<file path="config.mk">
export PLATFORM = ihp-sg13g2
export DESIGN_NAME = jk_excitation_driver_flat
export DESIGN_NICKNAME = d
export VERILOG_FILES = /design/src/rtl/jk_excitation_driver_if.sv /design/src/rtl/jk_excitation_driver.sv /design/src/flat_wrapper.sv
export SDC_FILE = /design/constraint.sdc
export NUM_CORES = 1
export LEC_CHECK = 0
export ABC_AREA = 1
export BUFFER_PORTS_ARGS = -buffer_cell sg13g2_buf_4
export CAP_MARGIN = 0
export CORE_MARGIN = 20
export CORE_UTILIZATION = 46
export CTS_CLUSTER_SIZE = 6
export DETAILED_ROUTE_END_ITERATION = 16
export PLACE_DENSITY = 0.71
export SYNTH_ARGS = -nofsm -noshare
export SYNTH_HDL_FRONTEND = slang
export SYNTH_SLANG_ARGS = --single-unit
export TNS_END_PERCENT = 50
</file>
<file path="constraint.sdc">
create_clock -name CLK -period 1.4 [get_ports CLK]
set_input_delay 0.07 -clock CLK [delete_from_list [all_inputs] [get_ports CLK]]
set_output_delay 0.07 -clock CLK [all_outputs]
set_load 0.03 [all_outputs]
</file>
<file path="src/rtl/jk_excitation_driver_if.sv">
// Handshake and bank-facing bus between the control logic and the JK excitation driver.
interface jk_excitation_driver_if #(
  parameter int WIDTH = 4
);
  logic             start;
  logic [WIDTH-1:0] target;
  logic [WIDTH-1:0] Q_fb;
  logic [WIDTH-1:0] J;
  logic [WIDTH-1:0] K;
  logic             busy;
  logic             done;
  logic             error;
  logic [WIDTH-1:0] mismatch;

  modport master (
    output start, target, Q_fb,
    input  J, K, busy, done, error, mismatch
  );

  modport slave (
    input  start, target, Q_fb,
    output J, K, busy, done, error, mismatch
  );
endinterface

</file>
<file path="src/rtl/jk_excitation_driver.sv">
// Drives J/K of an external JK flip-flop bank toward a target, verifies the feedback, retries, reports.
// Build option: JK_TOGGLE_EN encodes changing bits as toggle (J=K=1) instead of set/reset.
//   state   | meaning
//   S_IDLE  | waiting for start
//   S_DRIVE | J/K presented to the bank for one edge
//   S_CHECK | compare Q_fb with target_q, retry or finish
//   S_DONE  | one-cycle done pulse
//   S_ERROR | retries exhausted, error held until next start
module jk_excitation_driver #(
  parameter int WIDTH     = 4,
  parameter int MAX_RETRY = 3
) (
  input  logic                  CLK,
  input  logic                  Clear,
  jk_excitation_driver_if.slave bus
);

  localparam int RW = (MAX_RETRY > 0) ? $clog2(MAX_RETRY + 1) : 1;
  localparam logic [RW-1:0] MAX_R = RW'(MAX_RETRY);

  typedef enum logic [2:0] {
    S_IDLE,
    S_DRIVE,
    S_CHECK,
    S_DONE,
    S_ERROR
  } state_t;

  state_t           state_q, state_d;
  logic [WIDTH-1:0] target_q, target_d;
  logic [RW-1:0]    retry_q, retry_d;
  logic [WIDTH-1:0] j_q, j_d;
  logic [WIDTH-1:0] k_q, k_d;
  logic             busy_q, busy_d;
  logic             done_q, done_d;
  logic             error_q, error_d;
  logic [WIDTH-1:0] mismatch_q, mismatch_d;
  logic [WIDTH-1:0] diff;
  logic             can_retry;

  function automatic logic [WIDTH-1:0] exc_j(input logic [WIDTH-1:0] q, input logic [WIDTH-1:0] t);
`ifdef JK_TOGGLE_EN
    return q ^ t;
`else
    return ~q & t;
`endif
  endfunction

  function automatic logic [WIDTH-1:0] exc_k(input logic [WIDTH-1:0] q, input logic [WIDTH-1:0] t);
`ifdef JK_TOGGLE_EN
    return q ^ t;
`else
    return q & ~t;
`endif
  endfunction

  assign diff      = bus.Q_fb ^ target_q;
  assign can_retry = (retry_q < MAX_R);

  always_ff @(posedge CLK or negedge Clear) begin
    if (!Clear) begin
      state_q    <= S_IDLE;
      target_q   <= '0;
      retry_q    <= '0;
      j_q        <= '0;
      k_q        <= '0;
      busy_q     <= 1'b0;
      done_q     <= 1'b0;
      error_q    <= 1'b0;
      mismatch_q <= '0;
    end else begin
      state_q    <= state_d;
      target_q   <= target_d;
      retry_q    <= retry_d;
      j_q        <= j_d;
      k_q        <= k_d;
      busy_q     <= busy_d;
      done_q     <= done_d;
      error_q    <= error_d;
      mismatch_q <= mismatch_d;
    end
  end

  always_comb begin
    state_d = state_q;
    case (state_q)
      S_IDLE, S_ERROR: if (bus.start) state_d = S_DRIVE;
      S_DRIVE:         state_d = S_CHECK;
      S_CHECK: begin
        if (diff == '0)     state_d = S_DONE;
        else if (can_retry) state_d = S_DRIVE;
        else                state_d = S_ERROR;
      end
      S_DONE:          state_d = S_IDLE;
      default:         state_d = S_IDLE;
    endcase
  end

  // J/K default to zero so they are only ever non-zero while in S_DRIVE.
  always_comb begin
    target_d   = target_q;
    retry_d    = retry_q;
    j_d        = '0;
    k_d        = '0;
    busy_d     = busy_q;
    done_d     = 1'b0;
    error_d    = error_q;
    mismatch_d = mismatch_q;
    case (state_q)
      S_IDLE, S_ERROR: begin
        if (bus.start) begin
          target_d = bus.target;
          retry_d  = '0;
          j_d      = exc_j(bus.Q_fb, bus.target);
          k_d      = exc_k(bus.Q_fb, bus.target);
          busy_d   = 1'b1;
          error_d  = 1'b0;
        end
      end
      S_CHECK: begin
        mismatch_d = diff;
        if (diff == '0) begin
          busy_d = 1'b0;
          done_d = 1'b1;
        end else if (can_retry) begin
          retry_d = retry_q + RW'(1);
          j_d     = exc_j(bus.Q_fb, target_q);
          k_d     = exc_k(bus.Q_fb, target_q);
        end else begin
          busy_d  = 1'b0;
          error_d = 1'b1;
        end
      end
      default: ;
    endcase
  end

  assign bus.J        = j_q;
  assign bus.K        = k_q;
  assign bus.busy     = busy_q;
  assign bus.done     = done_q;
  assign bus.error    = error_q;
  assign bus.mismatch = mismatch_q;

endmodule

</file>
<file path="src/flat_wrapper.sv">
// flat-port wrapper written by rule: the top's interface ports become plain ports
module jk_excitation_driver_flat 
#(
  parameter int WIDTH     = 4,
  parameter int MAX_RETRY = 3
)
  (CLK, Clear, bus_start, bus_target, bus_Q_fb, bus_J, bus_K, bus_busy, bus_done, bus_error, bus_mismatch);
  jk_excitation_driver_if #(.WIDTH(WIDTH)) bus_i ();
  input  logic CLK;
  input  logic Clear;
  input wire logic [$bits(bus_i.start)-1:0] bus_start;
  input wire logic [$bits(bus_i.target)-1:0] bus_target;
  input wire logic [$bits(bus_i.Q_fb)-1:0] bus_Q_fb;
  output wire logic [$bits(bus_i.J)-1:0] bus_J;
  output wire logic [$bits(bus_i.K)-1:0] bus_K;
  output wire logic [$bits(bus_i.busy)-1:0] bus_busy;
  output wire logic [$bits(bus_i.done)-1:0] bus_done;
  output wire logic [$bits(bus_i.error)-1:0] bus_error;
  output wire logic [$bits(bus_i.mismatch)-1:0] bus_mismatch;
  assign bus_i.start = bus_start;
  assign bus_i.target = bus_target;
  assign bus_i.Q_fb = bus_Q_fb;
  assign bus_J = bus_i.J;
  assign bus_K = bus_i.K;
  assign bus_busy = bus_i.busy;
  assign bus_done = bus_i.done;
  assign bus_error = bus_i.error;
  assign bus_mismatch = bus_i.mismatch;
  jk_excitation_driver #(.WIDTH(WIDTH), .MAX_RETRY(MAX_RETRY)) u_core (.CLK(CLK), .Clear(Clear), .bus(bus_i));
endmodule
</file>
==> run metrics, run 1 <==
most frequent cells in the layout buf_4 (25), dfrbpq_1 (24), nand2_1 (15); Worst-Skew Late Latency 0.20 ns; hold buffers post-CTS 4; # nets final 156; run status completed; Core Rows 16; total congestion overflow 0; Remaining DRCs 0; Slowest cell on crit path dfrbpq_1; Bufs on Longest Clock Path 2; Bufs and invs on worst path 3; first-pass GRT wire length 5.25 mm; main combinational cell family by area after synthesis simple AND/OR/NAND/NOR gates; Inserted Diodes 0; Syn Std Cell Area 1880 sq um; worst min path class in2reg; fin crit period 1.02 ns; Worst Path Max Fanout 7; Placer Congestion 0.490; full die area 10,800 sq um; Reg clk slew, reported paths 0.07 ns; critical path, cell by cell inv_4 -> nor3_2 -> inv_2 -> nor2_2 -> buf_1 -> nand3_1 -> o21ai_1; commonest non-fill, non-tap cell in the layout buf_4; Mapped Cells 102; post-CTS sizing 0; WL final 3.34 mm; Worst EP required 1.47 ns; crit path DAT 1.09 ns; xor/xnor share of the synthesized area 3.09%; synth warn 1; I/O pin count 26; Max Cap Viol 0; vias in the first global route 827; post-synthesis mux area share 3.86%; DR iter-0 viols 49; pins over their fanout limit 0; CP endpoint kind flip-flop; # Post-CTS Setup Buffers 0; Yosys top cell by area dfrbpq_1; P&R area growth vs syn 27.9%; Mapped Avg Cell Area 18.4 sq um; Detail Placement HPWL 2.62 mm; CTS tree built; core box area 3830 sq um; top-area cell type share of the netlist area 62.5%; top post-synthesis cells by area dfrbpq_1 (63%), nand2_1 (5.8%), o21ai_1 (4.8%); Die Width 104 um; dpl ws 0.418 ns; final hold violation count 0; endpoints failing setup 0; Final Cycle Share 73.1%; Pleak 0.104 uW; compound-gate portion of the synthesized area 7.82%; antenna-violating nets left 0; Min Hold Slack 0.0455 ns; CP top delay family simple AND/OR/NAND/NOR gates; Sinks on Clock Net 24; TritonCTS buffer count 5; Wirelength per Cell 23.3 um; Max stage delay on crit path 0.24 ns; vias per inst 5.59; fin worst setup slack 0.376 ns; Initial Util 49.1%; flops & latches, synth 24; IO Port Bufs 25; Fin Setup TNS 0 ns; RSZ-0062 raised after global routing false; pin count of the biggest net entering global routing 9; Max Fclk 977 MHz; n_taps 0; WS Path Type reg2reg; Worst VDD drop 7.04 mV; sequential element share of the synthesized area 62.5%; Die Height 104 um; Startpoint Class flip-flop; total iterations of the first detailed-routing run 4; Simple-Gate Fraction of Synth Area 18.5%; count of unique library cells instantiated by Yosys 17; via count 799; Rel. slew slack 90.3%; initial antenna violation count 0; Power Dens Cells 928 nW/um^2; Slew @ Worst Pin 0.243 ns; share of cells above drive strength 1 25.9%; Layout Skew 0.00607 ns; Tot GR Track Use 4.66%; clock root buffer buf_2; Mapped Nets 113; # fillers 203; H-tree lvl count 2; fin. max-slew vios 0
## path summary, 6_finish.rpt
kind                                   start                  to  slack [ns]  depth (start not counted)
setup / recovery           u_core.state_q[1]     u_core.bus.K[3]        0.38                          7
hold / removal                 bus_target[1]  u_core.target_q[1]        0.05                          3
setup reg to reg           u_core.state_q[1]     u_core.bus.K[3]        0.38                          7
hold reg to reg             u_core.bus.error    u_core.bus.error        0.32                          2
max in group asynchronous              Clear  u_core.target_q[0]        1.03                          2
min in group asynchronous              Clear     u_core.bus.done        0.07                          1
## worst register-to-register path, delay by kind of cell (launching register included)
family	cells	stage delay, ns
compound gates	1	0.06
flops	1	0.24
buf+inv	3	0.28
simple gates	3	0.31
## cells in the mapped netlist
| cell type | n |
|---|---|
| a22oi_1 | 1 |
| nand2b_1 | 4 |
| dfrbpq_1 | 24 |
| o21ai_1 | 10 |
| inv_1 | 11 |
| a21oi_1 | 5 |
| nor3_1 | 2 |
| nor3_2 | 1 |
| nor2_1 | 6 |
| mux2_1 | 4 |
| xor2_1 | 4 |
| nand2_1 | 15 |
| inv_2 | 1 |
| inv_4 | 1 |
| nor2_2 | 1 |
| nand2_2 | 3 |
| nand3_1 | 9 |
## area by class of cell
cell class	instances	area (sq um)	area share, %
repair buffers	36	479	19.9
clock buffers	5	45.4	1.89
multi-input cells	65	626	26.0
inverters	13	78.0	3.25
flip-flops and latches	24	1180	48.9
## metal layers
metal | global-route usage (%) | vias up | wire [um]
Metal4 | 0 | 0 | 42
Metal1 | - | 438 | -
Metal5 | 0 | - | 0
Metal2 | 12.0 | 355 | 1850
Metal3 | 7.27 | 6 | 1450
## metrics by stage
stage	area, sq um	power (uW)	std cells	util [%]
final	2400	2230	143	62.7
after global routing	2400	2350	143	62.7
after CTS	2400	2250	143	62.7
after detailed placement	2290	2040	134	59.8
after global placement	2290	2030	134	59.8
after floorplan	1880	1750	102	-
## sequential cells by signal (all words and copies together), names as in the netlist
register             flops
u_core.bus.J             4
u_core.bus.mismatch      4
u_core.target_q          4
u_core.bus.busy          1
u_core.bus.error         1
u_core.state_q           3
u_core.retry_q           2
u_core.bus.done          1
u_core.bus.K             4
## where the power goes
group,switching (uW),internal (uW),total [uW]
sequential,94.0,1240,1330
combinational,386,306,692
clock,137,71.6,209
## kinds of logic (layout without fill, tap and decap cells)
family / after synthesis / in the layout
AND/OR/NAND/NOR: 41 / 41
multiplexers: 4 / 4
AO/OA/AOI/OAI: 16 / 16
flip-flops: 24 / 24
XOR/XNOR: 4 / 4
buffers and inverters: 13 / 54
No activity file was read; power rests on OpenSTA's default activity.
==> run 2, diff against run 1 <==
--- a/config.mk
+++ b/config.mk
@@ -5,7 +5,7 @@
 export SDC_FILE = /design/constraint.sdc
 export NUM_CORES = 1
 export LEC_CHECK = 0
-export ABC_AREA = 1
+export ABC_AREA = 0
 export BUFFER_PORTS_ARGS = -buffer_cell sg13g2_buf_4
 export CAP_MARGIN = 0
 export CORE_MARGIN = 20
==> constraint.sdc (replaced) <==
create_clock -name CLK -period 1.07 [get_ports CLK]
set_input_delay 0.0535 -clock CLK [delete_from_list [all_inputs] [get_ports CLK]]
set_output_delay 0.0535 -clock CLK [all_outputs]
set_load 0.03 [all_outputs]
==> run metrics, run 2 <==
final hold violation count 0 (unchanged); total iterations of the first detailed-routing run 4 (unchanged); wl on Metal2 1.99 mm (+7.6%); register area 1180 sq um (unchanged); fin. max-slew vios 0 (unchanged); synth warn 1 (unchanged); critical path, cell by cell xor2_1 -> or4_1 -> buf_1 -> nand2_2 -> mux2_1; Die Height 104 um (+0.12%); run status completed; via count 779 (-2.5%); Layout Skew 0.00485 ns (-0.00122 ns); flops & latches, synth 24 (unchanged); clock root buffer buf_2; Rel. slew slack 90.9% (+0.59 points); Reg clk slew, reported paths 0.07 ns (about the same); Placer Congestion 0.506 (+3.2%); Bufs and invs on worst path 1 (-2); Worst-Skew Late Latency 0.20 ns (about the same); compound-gate portion of the synthesized area 9.80% (+2.0 points); # nets final 156 (unchanged); Bufs on Longest Clock Path 2 (unchanged); pins over their fanout limit 0 (unchanged); antenna-violating nets left 0 (unchanged); Core Rows 16 (unchanged); core box area 3860 sq um (+0.76%); Die Width 104 um (+0.12%); H-tree lvl count 2 (unchanged); total congestion overflow 0 (unchanged); Syn Std Cell Area 1890 sq um (+0.39%); Pleak 0.107 uW (+2.9%); Inserted Diodes 0 (unchanged); I/O pin count 26 (unchanged); Final Cycle Share 96.8% (+24 points); CP top delay family simple AND/OR/NAND/NOR gates; Startpoint Class flip-flop; sequential element share of the synthesized area 62.3% (-0.24 points); GR Util Metal3 6.53% (-0.74 points); Fin Setup TNS 0 ns (unchanged); post-synthesis mux area share 4.81% (+0.95 points); first-pass GRT wire length 5.31 mm (+1.1%); Slowest cell on crit path or4_1; Worst VDD drop 7.93 mV (+13%); crit path DAT 1.12 ns (+0.03 ns); full die area 10,800 sq um (+0.23%); Max Fclk 965 MHz (-1.2%); CP endpoint kind flip-flop; vias per inst 5.45 (-2.5%); TritonCTS buffer count 5 (unchanged); fin util 63.8% (+1.0 points); xor/xnor share of the synthesized area 3.08% (-0.012 points); endpoints failing setup 0 (unchanged); IO Port Bufs 25 (unchanged); DR iter-0 viols 65 (+33%); Metal2 Track Usage GR 13.3% (+1.3 points); most frequent cell after synthesis dfrbpq_1; initial antenna violation count 0 (unchanged); Power Dens Cells 1230 nW/um^2 (+32%); Mapped Avg Cell Area 19.5 sq um (+5.6%); Tot GR Track Use 4.73% (+0.068 points); P&R area growth vs syn 30.5%; worst min path class in2async; grt peak-use layer Metal2; pin count of the biggest net entering global routing 9 (unchanged); # fillers 184 (-9.4%); share of cells above drive strength 1 26.6% (+0.70 points); Mapped Nets 108 (-4.4%); Max Cap Viol 0 (unchanged); n_taps 0 (unchanged); most frequent cells in the layout buf_4 (24), dfrbpq_1 (24), inv_1 (13); WS Path Type reg2reg; top post-synthesis cells by area dfrbpq_1 (62%), mux2_1 (4.8%), nand2_1 (3.8%); Slew @ Worst Pin 0.228 ns (-0.0147 ns); overall power 3020 uW (+36%); count of unique library cells instantiated by Yosys 23 (+6); Simple-Gate Fraction of Synth Area 15.1% (-3.4 points); Worst EP required 1.16 ns (-0.31 ns); Min Hold Slack 0.0370 ns (-0.00852 ns); footprint of the multi-input gates 619 sq um (-1.2%); Worst Path Max Fanout 6 (-1); top-area cell type share of the netlist area 62.3% (-0.24 points); Mapped Cells 97 (-4.9%); Max stage delay on crit path 0.29 ns (+0.05 ns); Metal4 Track Usage GR 0% (unchanged); vias in the first global route 823 (-0.48%); top cells by count, synth dfrbpq_1 (24), inv_1 (13), nand2_1 (10), o21ai_1 (8), a21oi_1 (6); Yosys top cell by area dfrbpq_1; CTS tree built; Initial Util 48.9% (-0.18 points); commonest register cell after synthesis dfrbpq_1; WL final 3.36 mm (+0.69%); fin crit period 1.04 ns (+0.0120 ns); Metal3 Wirelength 1.32 mm (-8.9%); Metal4 WL post-DR 52 um (+24%); Sinks on Clock Net 24 (unchanged); Wirelength per Cell 23.5 um (+0.69%); Detail Placement HPWL 2.57 mm (-1.9%); main combinational cell family by area after synthesis simple AND/OR/NAND/NOR gates; Remaining DRCs 0 (unchanged)
-- run 2: changes by cell type in the layout (fill, tap and decap cells not counted), moves of 3 or more --
cell,change
nor2_1,-4
nand3_1,-7
nor2b_1,+5
nand2_1,-5
buf_1,+3
a22oi_1,+3
-- run 2: metrics by stage --
| stage | cells | cell area (sq um) | worst slack, ns |
|---|---|---|---|
| final | 143 | 2460 | 0.0341 |
| after global placement | 128 | 2290 | 0.109 |
| after floorplan | 97 | 1890 | 0.151 |
| after global routing | 143 | 2460 | -0.0000276 |
| after CTS | 139 | 2430 | 0.0289 |
| after detailed placement | 128 | 2290 | 0.0794 |
-- run 2: layout make-up --
class                           count  share of cell area, %
Sequential cell                    24                   47.8
Multi-Input combinational cell     58                   25.1
Timing Repair Buffer               43                   22.4
Inverter                           13                   2.87
Clock buffer                        5                   1.84
-- run 2: final timing paths --
check,end,startpoint,slack (ns),depth (start not counted)
max,u_core.retry_q[0],u_core.target_q[1],0.03,5
min,u_core.bus.K[1],Clear,0.04,1
max reg2reg,u_core.retry_q[0],u_core.target_q[1],0.03,5
min reg2reg,u_core.bus.error,u_core.bus.error,0.31,2
max in group asynchronous,u_core.target_q[2],Clear,0.74,2
min in group CLK,u_core.target_q[0],bus_target[0],0.04,3
-- run 2: repair_timing --
action,CTS,global route
setup buffers,0,4
hold buffers,6,1
gates resized for setup,0,1
endpoints found under the hold margin,4,1
setup endpoints to repair,0,1
-- run 2: routing by layer --
metal / up-vias / share of wire [%]
Metal1: 429 / -
Metal2: 339 / 59
Metal3: 11 / 39
Metal4: 0 / 1.5
Metal5: - / 0
-- run 2: kinds of logic (layout without fill, tap and decap cells) --
kind of cell | count (synthesis) | after routing
mux | 5 | 5
simple gates | 30 | 30
flops | 24 | 24
buf+inv | 15 | 61
xor+xnor | 4 | 4
compound gates | 19 | 19
-- run 2: where the power goes --
| part | switching (uW) | internal, uW |
|---|---|---|
| combinational | 514 | 479 |
| sequential | 124 | 1640 |
| clock | 173 | 93.6 |
==> run 3, diff against run 2 <==
--- a/config.mk
+++ b/config.mk
@@ -12,7 +12,7 @@
 export CORE_UTILIZATION = 46
 export CTS_CLUSTER_SIZE = 6
 export DETAILED_ROUTE_END_ITERATION = 16
-export PLACE_DENSITY = 0.71
+export PLACE_DENSITY = 0.74
 export SYNTH_ARGS = -nofsm -noshare
 export SYNTH_HDL_FRONTEND = slang
 export SYNTH_SLANG_ARGS = --single-unit
==> constraint.sdc (replaced) <==
create_clock -name CLK -period 0.9 [get_ports CLK]
set_input_delay 0.045 -clock CLK [delete_from_list [all_inputs] [get_ports CLK]]
set_output_delay 0.045 -clock CLK [all_outputs]
set_load 0.03 [all_outputs]
==> run metrics, run 3 (synthesized netlist as in run 2, its figures left out) <==
Sw Share 27.0% (+0.19 points); Worst VDD drop 7.11 mV (-10%); Slew @ Worst Pin 0.216 ns (-0.0121 ns); clock share of power 8.3% (-0.5 points); Worst EP required 1.00 ns (-0.16 ns); Slowest cell on crit path or4_1; critical path, cell by cell xor2_1 -> or4_1 -> buf_1 -> nand2_2 -> mux2_1; I/O pin count 26 (unchanged); RSZ-0062 raised after global routing true; endpoints failing setup 8 (+8); # nets final 168 (+7.7%); n_taps 0 (unchanged); Reg clk slew, reported paths 0.07 ns (about the same); WS Path Type reg2reg; Max Cap Viol 0 (unchanged); initial antenna violation count 0 (unchanged); CTS tree built; Metal2 Track Usage GR 12.9% (-0.46 points); grt peak-use layer Metal2; fin util 67.7% (+3.9 points); Gate power share 36.7% (+3.9 points); Layout Skew 0.00446 ns (-0.000396 ns); CP endpoint kind flip-flop; pin count of the biggest net entering global routing 9 (unchanged); TritonCTS buffer count 5 (unchanged); Inserted Diodes 0 (unchanged); vias in the first global route 849 (+3.2%); full die area 10,800 sq um (unchanged); most frequent cells in the layout buf_4 (26), dfrbpq_1 (21), buf_1 (18); Bufs on Longest Clock Path 2 (unchanged); Switch Pwr 1030 uW (+27%); antenna-violating nets left 0 (unchanged); Max stage delay on crit path 0.26 ns (-0.03 ns); Pleak 0.0994 uW (-7.0%); Max Fclk 1040 MHz (+7.6%); crit path DAT 1.06 ns (-0.06 ns); Power Dens Cells 1460 nW/um^2 (+19%); core box area 3860 sq um (unchanged); GR Util Metal3 7.13% (+0.61 points); total congestion overflow 0 (unchanged); commonest non-fill, non-tap cell in the layout buf_4; pins over their fanout limit 0 (unchanged); run status finished, violations left; P&R area growth vs syn 38.5%; Min Hold Slack 0.0224 ns (-0.0145 ns); H-tree lvl count 2 (unchanged); Rel. slew slack 91.4% (+0.48 points); Startpoint Class flip-flop; fin. max-slew vios 0 (unchanged); WL final 3.66 mm (+9.0%); Tot GR Track Use 4.81% (+0.078 points); vias per inst 5.45 (about the same); Remaining DRCs 0 (unchanged); Sinks on Clock Net 24 (unchanged); P_int 2780 uW (+26%); Core Rows 16 (unchanged); worst min path class in2reg; Wirelength per Cell 23.6 um (+0.58%); Worst Path Max Fanout 4 (-2); total iterations of the first detailed-routing run 4 (unchanged); final hold violation count 0 (unchanged); Detail Placement HPWL 2.72 mm (+5.9%); first-pass GRT wire length 5.55 mm (+4.6%); clock root buffer buf_2; Reg power frac 55.0% (-3.3 points); IO Port Bufs 25 (unchanged); Worst-Skew Late Latency 0.20 ns (about the same); Final Cycle Share 107% (+10 points); Die Height 104 um (unchanged); Initial Util 48.9% (unchanged); fin crit period 0.962 ns (-0.0735 ns); fin worst setup slack -0.0624 ns (-0.0965 ns); Bufs and invs on worst path 1 (unchanged); share of cells above drive strength 1 30.3% (+3.7 points); CP top delay family simple AND/OR/NAND/NOR gates; failing checks setup timing; Metal4 Track Usage GR 0% (unchanged); Placer Congestion 0.520 (+2.9%); Die Width 104 um (unchanged); via count 844 (+8.3%); dpl ws -0.0376 ns (-0.117 ns); DR iter-0 viols 61 (-6.2%)
## run 3: changes by cell type in the layout (fill, tap and decap cells not counted), moves of 2 or more
cell	change
buf_1	+8
dfrbpq_1	-3
dfrbpq_2	+3
buf_4	+2
buf_8	+2
## run 3: power by group through the flow
stage	clock network (uW)	logic (uW)	registers, uW
final	316	1400	2100
after global routing	351	1510	2120
after CTS	319	1290	2090
after detailed placement	0	1250	2110
after global placement	0	1220	2100
after floorplan	0	531	2280
## run 3: layer usage
layer | wire, um | vias to the layer above
Metal1 | - | 457
Metal2 | 2080 | 371
Metal3 | 1500 | 16
Metal4 | 85 | 0
Metal5 | 0 | -
## run 3: worst min-delay path: stages
cell and delay, ns:
buf_4 0.06, nand2_1 0.05, o21ai_1 0.04
## run 3: repair_timing
item	in CTS	in global routing
setup buffers	2	6
gates resized for setup	1	9
endpoints found under the setup margin	14	18
endpoints found under the hold margin	5	2
pin swaps	5	12
hold buffers	5	2
## run 3: path summary, 6_finish.rpt
path | start | to | slack, ns | cells after the start
setup / recovery | u_core.target_q[1] | u_core.retry_q[0] | -0.06 | 5
hold / removal | bus_target[2] | u_core.target_q[2] | 0.02 | 3
setup reg to reg | u_core.target_q[1] | u_core.retry_q[0] | -0.06 | 5
hold reg to reg | u_core.bus.busy | u_core.bus.busy | 0.32 | 2
max in group asynchronous | Clear | u_core.target_q[0] | 0.59 | 2
min in group asynchronous | Clear | u_core.bus.error | 0.04 | 1
## run 3: layout make-up
type / instances / area (sq um)
Clock buffer: 5 / 45.4
Sequential cell: 24 / 1180
Timing Repair Buffer: 55 / 688
Inverter: 13 / 70.8
Fill cell: 178 / 1250
Multi-Input combinational cell: 58 / 628
## run 3: through the flow
stage | power (uW) | cell area (sq um) | instances | setup TNS [ns]
after global placement | 3320 | 2360 | 135 | -0.0131
final | 3810 | 2610 | 155 | -0.145
after CTS | 3690 | 2500 | 147 | -0.137
after detailed placement | 3360 | 2360 | 135 | -0.135
after floorplan | 2820 | 1890 | 97 | -0.0188
after global routing | 3980 | 2610 | 155 | -0.701
